File: config.mk
export PLATFORM = asap7
export DESIGN_NAME = sram_port_arbiter
export DESIGN_NICKNAME = d
export VERILOG_FILES = /design/src/rtl/sram_port_arbiter.sv
export SDC_FILE = /design/constraint.sdc
export NUM_CORES = 1
export LEC_CHECK = 0
export ABC_AREA = 1
export BUFFER_PORTS_ARGS = -buffer_cell BUFx2_ASAP7_75t_R
export CORE_ASPECT_RATIO = 1.75
export CORE_UTILIZATION = 35
export CORNER = TC
export DETAILED_ROUTE_END_ITERATION = 12
export GPL_TIMING_DRIVEN = 1
export HOLD_SLACK_MARGIN = 10.0
export PLACE_DENSITY = 0.81
export REMOVE_ABC_BUFFERS = 1
export SLEW_MARGIN = 20
export SYNTH_ARGS = -nofsm -noshare
export SYNTH_HDL_FRONTEND = slang
export SYNTH_SLANG_ARGS = --single-unit
File: constraint.sdc
# times in ps, capacitances in fF
create_clock -name clk_sys_i -period 490 [get_ports clk_sys_i]
set_clock_uncertainty 20 [all_clocks]
set_input_delay 98 -clock clk_sys_i [delete_from_list [all_inputs] [get_ports clk_sys_i]]
set_output_delay 98 -clock clk_sys_i [all_outputs]
set_load 1 [all_outputs]
File: src/rtl/sram_port_arbiter.sv
// Round-robin arbiter sharing one single-port SRAM among NumHosts OBI-style requesters.
// Zero-latency grant, fixed one-cycle response; out-of-window accesses answer with an error.
module sram_port_arbiter #(
   parameter int                   NumHosts  = 3,
   parameter int                   AddrWidth = 32,
   parameter int                   DataWidth = 32,
   parameter logic [AddrWidth-1:0] MemBase   = 32'h0010_0000,
   parameter int                   MemSize   = 65536,
   parameter int                   MemAw     = $clog2(MemSize / 4)
) (
   input  logic                              clk_sys_i,
   input  logic                              rst_sys_i,
   input  logic [NumHosts-1:0]               host_req_i,
   input  logic [NumHosts-1:0]               host_we_i,
   input  logic [NumHosts*AddrWidth-1:0]     host_addr_i,
   input  logic [NumHosts*(DataWidth/8)-1:0] host_be_i,
   input  logic [NumHosts*DataWidth-1:0]     host_wdata_i,
   output logic [NumHosts-1:0]               host_gnt_o,
   output logic [NumHosts-1:0]               host_rvalid_o,
   output logic                              host_err_o,
   output logic [DataWidth-1:0]              host_rdata_o,
   output logic                              mem_req_o,
   output logic                              mem_we_o,
   output logic [MemAw-1:0]                  mem_addr_o,
   output logic [DataWidth/8-1:0]            mem_be_o,
   output logic [DataWidth-1:0]              mem_wdata_o,
   input  logic [DataWidth-1:0]              mem_rdata_i
);

   localparam int                 BeWidth  = DataWidth / 8;
   localparam int                 RrW      = $clog2(NumHosts);
   localparam logic [AddrWidth:0] MemSizeW = (AddrWidth + 1)'(MemSize);

   logic [RrW-1:0]       rr_q;
   logic [NumHosts-1:0]  rsp_host_q;
   logic                 rsp_valid_q;
   logic                 rsp_err_q;

   logic [RrW-1:0]       winner;
   logic                 granted;
   logic [NumHosts-1:0]  gnt;
   int                   scan_idx;
   logic [AddrWidth-1:0] win_addr;
   logic [AddrWidth:0]   offset;
   logic                 in_win;

   function automatic logic [RrW-1:0] wrap_inc(input logic [RrW-1:0] v);
      if (int'(v) == NumHosts - 1) return '0;
      return v + 1'b1;
   endfunction

   // Scan from rr_q upward, wrapping; first requester wins. Grants are held off during reset.
   always_comb begin
      winner   = '0;
      granted  = 1'b0;
      gnt      = '0;
      scan_idx = 0;
      for (int i = 0; i < NumHosts; i++) begin
         scan_idx = int'(rr_q) + i;
         if (scan_idx >= NumHosts) scan_idx = scan_idx - NumHosts;
         if (!granted && host_req_i[scan_idx]) begin
            granted = 1'b1;
            winner  = RrW'(scan_idx);
         end
      end
      if (rst_sys_i) granted = 1'b0;
      if (granted) gnt[winner] = 1'b1;
   end

   // Widened subtraction: an address below MemBase wraps to a huge offset and fails the bound.
   assign win_addr = host_addr_i[winner*AddrWidth +: AddrWidth];
   assign offset   = {1'b0, win_addr} - {1'b0, MemBase};
   assign in_win   = (offset < MemSizeW);

   assign host_gnt_o  = gnt;
   assign mem_req_o   = granted & in_win;
   assign mem_we_o    = host_we_i[winner];
   assign mem_addr_o  = offset[MemAw+1:2];
   assign mem_be_o    = host_be_i[winner*BeWidth +: BeWidth];
   assign mem_wdata_o = host_wdata_i[winner*DataWidth +: DataWidth];

   always_ff @(posedge clk_sys_i or posedge rst_sys_i) begin
      if (rst_sys_i) begin
         rr_q        <= '0;
         rsp_host_q  <= '0;
         rsp_valid_q <= 1'b0;
         rsp_err_q   <= 1'b0;
      end else begin
         if (granted) rr_q <= wrap_inc(winner);
         rsp_host_q  <= gnt;
         rsp_valid_q <= granted;
         rsp_err_q   <= granted & ~in_win;
      end
   end

   // Response stage: SRAM data arrives this cycle for the host granted last cycle.
   assign host_rvalid_o = rsp_valid_q ? rsp_host_q : '0;
   assign host_err_o    = rsp_valid_q & rsp_err_q;
   assign host_rdata_o  = rsp_err_q ? '0 : mem_rdata_i;

endmodule

==> metrics.yaml, run 1 <==
status:
  status: "finished, final reports clean"
finish:
  area_growth_syn_to_layout_pct: 85.4
  fillers: 541
  fin_nets: 947
  drive_gt1_share_pct: 58.1
  diodes: 0
  fin_util_pct: 66.1
setup_path:
  worstPathCellList: "BUFx6f -> NAND2x2 -> INVx1 -> OR5x1 -> NAND2x2 -> BUFx6f -> BUFx12f -> BUFx3 -> AOI21x1 -> AOI22x1 -> BUFx3"
  rr_endpoint: "rsp_err_q"
  cp_slowest_stage_delay_ps: 67
  ff2ff_path_depth: 12
  setup.worst_path.end_class: "primary output"
  worstSetupPathType: "reg -> out"
  endpoint: "mem_wdata_o[13]"
  arrival_ps: 370
  start_kind: "register"
  rrSetupSlack_ps: 145
  r2r-start: "rr_q[1]"
  startpoint: "rr_q[0]"
  cp.required_ps: 372
  crit_path_top_delay_cell: "DFFASRHQNx1"
  cp_max_fo: 8
logic_synthesis:
  yosysWarnings: 1
  synth.most_common_cell: "INVx1"
  synth_common_cells: "INVx1 (69), NAND2x1 (63), AOI21x1 (56), AOI22x1 (51), AND2x2 (36)"
  netlist_instances: 360
  async_flop_share_pct: 100
  ys_types: 24
  synthesis.area_sq_um: 35.9
  ys_seq_elements: 7
  synth_flop_cell: "DFFASRHQNx1"
  synth-simple-area-share_pct: 36.9
  synth.top_cells.by_area: "AOI22x1 (21%), AOI21x1 (18%), NAND2x1 (15%)"
  ys_seq_area_share_pct: 7.39
  synth-compound-area-share_pct: 40.5
  synthAdderAreaFrac_pct: 0
  avgSynthCellArea_sq_um: 0.0997
  synthXorXnorAreaFrac_pct: 0
  synth_top_area_cell: "AOI22x1"
  synth_comb_area_leader: "compound AO/OA/AOI/OAI gates"
  synth_top_area_share_pct: 20.7
detailed_routing:
  ant_nets: 0
  routedWlPerCell_um: 1.94
  drtIter0Drc: 48
  first_pass_iters: 4
  drc: 0
  viasPerCell: 5.81
  wirelength_um: 1560
  vias: 4644
clocking:
  cts_hold_buffers: 0
  clock_path_buffers: 2
  cts_tree: "done"
  cts_buffers: 3
  clock_sinks: 7
  clockRootBuffer: "BUFx4"
  clkSlewWorstSetupHoldPaths_ps: 12
  cts_max_level: 1
  insertion_delay_ps: 45
power_and_ir_drop:
  powerDensity_nw_per_um2: 11900
  finalPower_w: 0.000795
  p_leak_nw: 55.5
  vdd_ir_drop_max_uv: 4310
timing:
  relSlewSlack_pct: 42.3
  worst_slew_pin_slew_ps: 185
  finalCritPeriodShare_pct: 99.6
  fmax_ghz: 2.05
  period_needed_ps: 488
  slew_violations: 0
  rsz0062_at_grt: "true"
  hold_viol: 0
  setup_violations: 0
grt:
  grt_usage_pct: 11.5
  grt_max_degree: 56
  first_global_vias: 4690
  grt_pass1_wl_um: 2200
  gr-total-overflow: 0
flow_run:
  drv_cap: 0
place:
  gp_congestion: 0.642
  port_buffers: 328
  place_hpwl_um: 1340
die:
  dieHeight_um: 15.4
  num_rows: 49
  fp.dieW_um: 9.66
  die_area_sq_um: 149
  core_area_sq_um: 101
  ioPinCount: 335
  initial_core_util_pct: 35.6
hold_path:
  hold_class: "in -> async"
-- power by group --
group	internal (W)	total (W)	leakage (nW)	switching (W)
Combinational	0.000356	0.000746	54.0	0.000390
Sequential	0.0000220	0.0000300	1.15	0.00000803
Clock	0.0000129	0.0000186	0.426	0.00000569
-- cells in the final DEF (no fill, tap or decap), types with 6 or more instances in the layout --
| cell | synthesis | final |
|---|---|---|
| AOI22x1 | 51 | 51 |
| DFFASRHQNx1 | 7 | 7 |
| OR4x1 | 8 | 8 |
| BUFx3 | 13 | 29 |
| BUFx2 | 11 | 313 |
| NAND2x1 | 63 | 61 |
| AND2x2 | 36 | 36 |
| AOI21x1 | 56 | 56 |
| INVx1 | 69 | 68 |
| NOR2x1 | 17 | 16 |
| BUFx6f | 1 | 6 |
| TIEHIx1 | 1 | 7 |
-- worst min-delay path by stage --
stage,startpoint,endpoint,slack (ps),cells past startpoint
floorplan,rst_sys_i,rr_q[0],72,1
global placement,rr_q[0],rr_q[0],64,3
detailed placement,rr_q[0],rr_q[0],64,3
CTS,rst_sys_i,rr_q[0],46,2
global route,rst_sys_i,rsp_err_q,47,2
finish,rst_sys_i,rr_q[0],46,2
-- final cells by class --
class,count,area [sq um],share of cell area (%)
multi-input combinational,254,28.1,42.2
clock buffer,4,0.379,0.570
tie,7,0.306,0.460
sequential,7,2.65,3.99
timing repair buffer,358,29.0,43.6
inverter,72,3.27,4.91
tap,98,2.86,4.29
-- state kept, by name (all words and copies together) (netlist names) --
register / count
rr_q: 2
rsp_valid_q: 1
rsp_host_q: 3
rsp_err_q: 1
-- metrics by stage --
stage	hold slack [ps]	worst slack, ps	TNS [ps]	area [sq um]	instances
after floorplan	71.6	-377	-20090	34.0	340
after global placement	64.4	14.6	0	62.4	777
after detailed placement	63.8	12.9	0	62.4	777
after CTS	46.3	-4.61	-8.95	63.2	782
after global routing	47.2	-7.18	-48.8	66.6	800
final	45.8	1.72	0	66.6	800
-- cells by family after synthesis --
logic type	after synthesis
AND/OR/NAND/NOR	142
flip-flops	7
buffers and inverters	98
AO/OA/AOI/OAI	112
other	1
-- worst max-delay path, delay by kind of cell (launching register included) --
kind,cells,cell delay [ps]
AOI/OAI and AO/OA,2,27
buffers and inverters,6,126
DFF,1,67
and+or+nand+nor,3,96
-- layer usage --
layer	wire length (um)	GRT usage (%)	share of wire, %
M2	397	17.6	26
M3	660	21.1	42
M4	354	11.9	23
M5	144	6.81	9.3
M6	0	0	0
M7	0	0	0
-- timing repair --
item | in CTS | in global routing
gates resized for setup | 5 | 34
pin swaps | 1 | 16
hold endpoints to repair | 0 | 0
cloned | 0 | 5
setup buffers | 1 | 13
setup endpoints to repair | 19 | 54
Power figures use the tool's default switching activity.
==> run 2: changes to the inputs <==
--- a/config.mk
+++ b/config.mk
@@ -7,13 +7,15 @@
 export LEC_CHECK = 0
 export ABC_AREA = 1
 export BUFFER_PORTS_ARGS = -buffer_cell BUFx2_ASAP7_75t_R
+export CELL_PAD_IN_SITES_DETAIL_PLACEMENT = 1
+export CELL_PAD_IN_SITES_GLOBAL_PLACEMENT = 1
 export CORE_ASPECT_RATIO = 1.75
-export CORE_UTILIZATION = 35
+export CORE_UTILIZATION = 23
 export CORNER = TC
 export DETAILED_ROUTE_END_ITERATION = 12
 export GPL_TIMING_DRIVEN = 1
 export HOLD_SLACK_MARGIN = 10.0
-export PLACE_DENSITY = 0.81
+export PLACE_DENSITY_LB_ADDON = 0.1
 export REMOVE_ABC_BUFFERS = 1
 export SLEW_MARGIN = 20
 export SYNTH_ARGS = -nofsm -noshare
==> run 2 against run 1 <==
Compared with the run above: combinational power is 16% higher; power is 15% higher; sequential share of layout area is 0.26 points lower; flip-flop and latch count stayed put; largest power group unchanged; final cell count is 5.6% higher; sequential power hardly changed; fmax is 0.68% higher; cell area is 6.8% higher; first-iteration DRC count is 25% higher; critical endpoint is now mem_wdata_o[16]; core utilization is 19 points lower; register-to-register slack better by 2 ps.
==> metrics.yaml, run 2 (synthesis results as in run 1) <==
setup_path:
  cp.required_ps: 372  # about the same
  arrival_ps: 367  # -3 ps
  cp_max_fo: 7  # -1
  start_kind: "register"
  worstSetupPathType: "reg -> out"
  setup.worst_path.end_class: "primary output"
hold_path:
  hold_class: "in -> async"
clocking:
  insertion_delay_ps: 46  # about the same
  cts_buffers: 3  # unchanged
  clkSlewWorstSetupHoldPaths_ps: 13  # about the same
  clockRootBuffer: "BUFx4"
  cts_hold_buffers: 0  # unchanged
  cts_tree: "done"
  cts_max_level: 1  # unchanged
  clock_path_buffers: 2  # unchanged
  clock_sinks: 7  # unchanged
grt:
  first_global_vias: 5144  # +9.7%
  grt_max_degree: 34  # -39%
  gr-total-overflow: 0  # unchanged
  grt_usage_pct: 9.33  # -2.2 points
  grt_pass1_wl_um: 2540  # +15%
flow_run:
  drv_cap: 0  # unchanged
detailed_routing:
  routedWlPerCell_um: 2.10  # +8.0%
  wl_m4_um: 275  # -22%
  drtIter0Drc: 60  # +25%
  wl_m2_um: 478  # +20%
  drc: 0  # unchanged
  dr_wl_m3_um: 777  # +18%
  wirelength_um: 1770  # +14%
  vias: 4689  # +0.97%
  ant_nets: 0  # unchanged
  first_pass_iters: 3  # -1
  dr.max_layer_used: "M5"
  viasPerCell: 5.55  # -4.4%
finish:
  fin_util_pct: 46.7  # -19 points
  diodes: 0  # unchanged
  reg_top3: "rsp_host_q (3), rr_q (2)"
  fillers: 1237  # +130%
  fin_nets: 970  # +2.4%
  largest_reg_flops: 3  # unchanged
  regMostFlops: "rsp_host_q"
  fin_area_sq_um: 71.1  # +6.8%
  area_growth_syn_to_layout_pct: 98.1
  final_common_cell: "BUFx2"
  drive_gt1_share_pct: 60.0  # +1.9 points
  mostFrequentLayoutCells: "BUFx2 (300), INVx1 (69), NAND2x1 (57)"
timing:
  rsz0062_at_grt: "true"
  finalCritPeriodShare_pct: 99.0  # -0.67 points
  timing.setup.tns_ps: 0  # unchanged
  setup_violations: 0  # unchanged
  slew_violations: 0  # unchanged
  hold_viol: 0  # unchanged
  relSlewSlack_pct: 41.0  # -1.3 points
  period_needed_ps: 485  # -3.29 ps
  fmax_ghz: 2.06  # +0.68%
  worst_slew_pin_slew_ps: 189  # +4.25 ps
die:
  fp.dieW_um: 11.4  # +19%
  core_area_sq_um: 152  # +51%
  die_area_sq_um: 212  # +43%
  num_rows: 60  # +22%
  dieHeight_um: 18.5  # +20%
  ioPinCount: 335  # unchanged
  initial_core_util_pct: 23.6  # -12 points
power_and_ir_drop:
  vdd_ir_drop_max_uv: 2720  # -37%
  finalPower_w: 0.000917  # +15%
  powerDensity_nw_per_um2: 12900  # +8.0%
  p_leak_nw: 62.0  # +12%
status:
  status: "finished, final reports clean"
place:
  port_buffers: 328  # unchanged
  gp_congestion: 0.581  # -9.5%
  place_area_sq_um: 63.6  # +1.9%
  place_hpwl_um: 1530  # +14%
## run 2: cell count changes in the layout (fill, tap and decap cells not counted), moves of 2 or more
cell and delta:
BUFx12f +11, BUFx16f -3, BUFx2 -13, BUFx3 +17, BUFx6f +11, BUFx8 -2
NAND2x1 -4, NAND2x2 +5
## run 2: cell type report
cell class                      count  area (sq um)  area share (%)
Tie cell                            7         0.306           0.431
Tap cell                          120          3.50            4.92
Multi-Input combinational cell    255          28.5            40.0
Timing Repair Buffer              380          32.5            45.7
Inverter                           72          3.28            4.61
Clock buffer                        4         0.379           0.533
Sequential cell                     7          2.65            3.73
## run 2: stage by stage
step / setup slack, ps / hold slack [ps] / cells
4_1_cts: 0.153 / 46.2 / 819
3_5_place_dp: 15.1 / 64.8 / 808
3_3_place_gp: 16.4 / 63.9 / 808
5_1_grt: -8.26 / 47.6 / 845
6_report: 5.01 / 45.2 / 845
2_1_floorplan: -377 / 71.6 / 340
## run 2: worst paths after layout
kind                           start               to  slack (ps)  depth (start not counted)
setup reg to reg             rr_q[1]          rr_q[1]         147                         12
setup / recovery             rr_q[1]  mem_wdata_o[16]           5                         13
min in group clk_sys_i     rst_sys_i      rsp_valid_q          53                          2
max in group asynchronous  rst_sys_i    rsp_host_q[2]         390                          2
hold reg to reg              rr_q[0]          rr_q[0]          79                          4
hold / removal             rst_sys_i        rsp_err_q          45                          2
## run 2: power by group
group          total [W]  switching, W  internal, W
sequential     0.0000298    0.00000789    0.0000219
clock          0.0000192    0.00000631    0.0000129
combinational   0.000868      0.000421     0.000447
total           0.000917      0.000435     0.000482
## run 2: critical path, cell delays in order, from the launching register on
cell and delay, ps:
DFFASRHQNx1 71, INVx4 23, BUFx6f 23, NAND3x2 9, NAND2x1 12, NOR2x1 18, NAND3x1 19, NAND3x1 20
BUFx10 31, BUFx3 21, BUFx6f 19, AOI21x1 14, AOI22x1 10, BUFx2 22
## run 2: metal layers
metal	vias to the layer above	GRT usage, %
M1	1904	-
M2	2205	13.7
M3	406	17.5
M4	174	7.53
M5	0	7.85
M6	0	0
M7	-	0
## run 2: timing repair
| action | in CTS | in global routing |
|---|---|---|
| pin swaps | 1 | 15 |
| cloned | 4 | 8 |
| resized for setup | 16 | 89 |
| setup buffers | 3 | 20 |
| endpoints found under the setup margin | 43 | 49 |
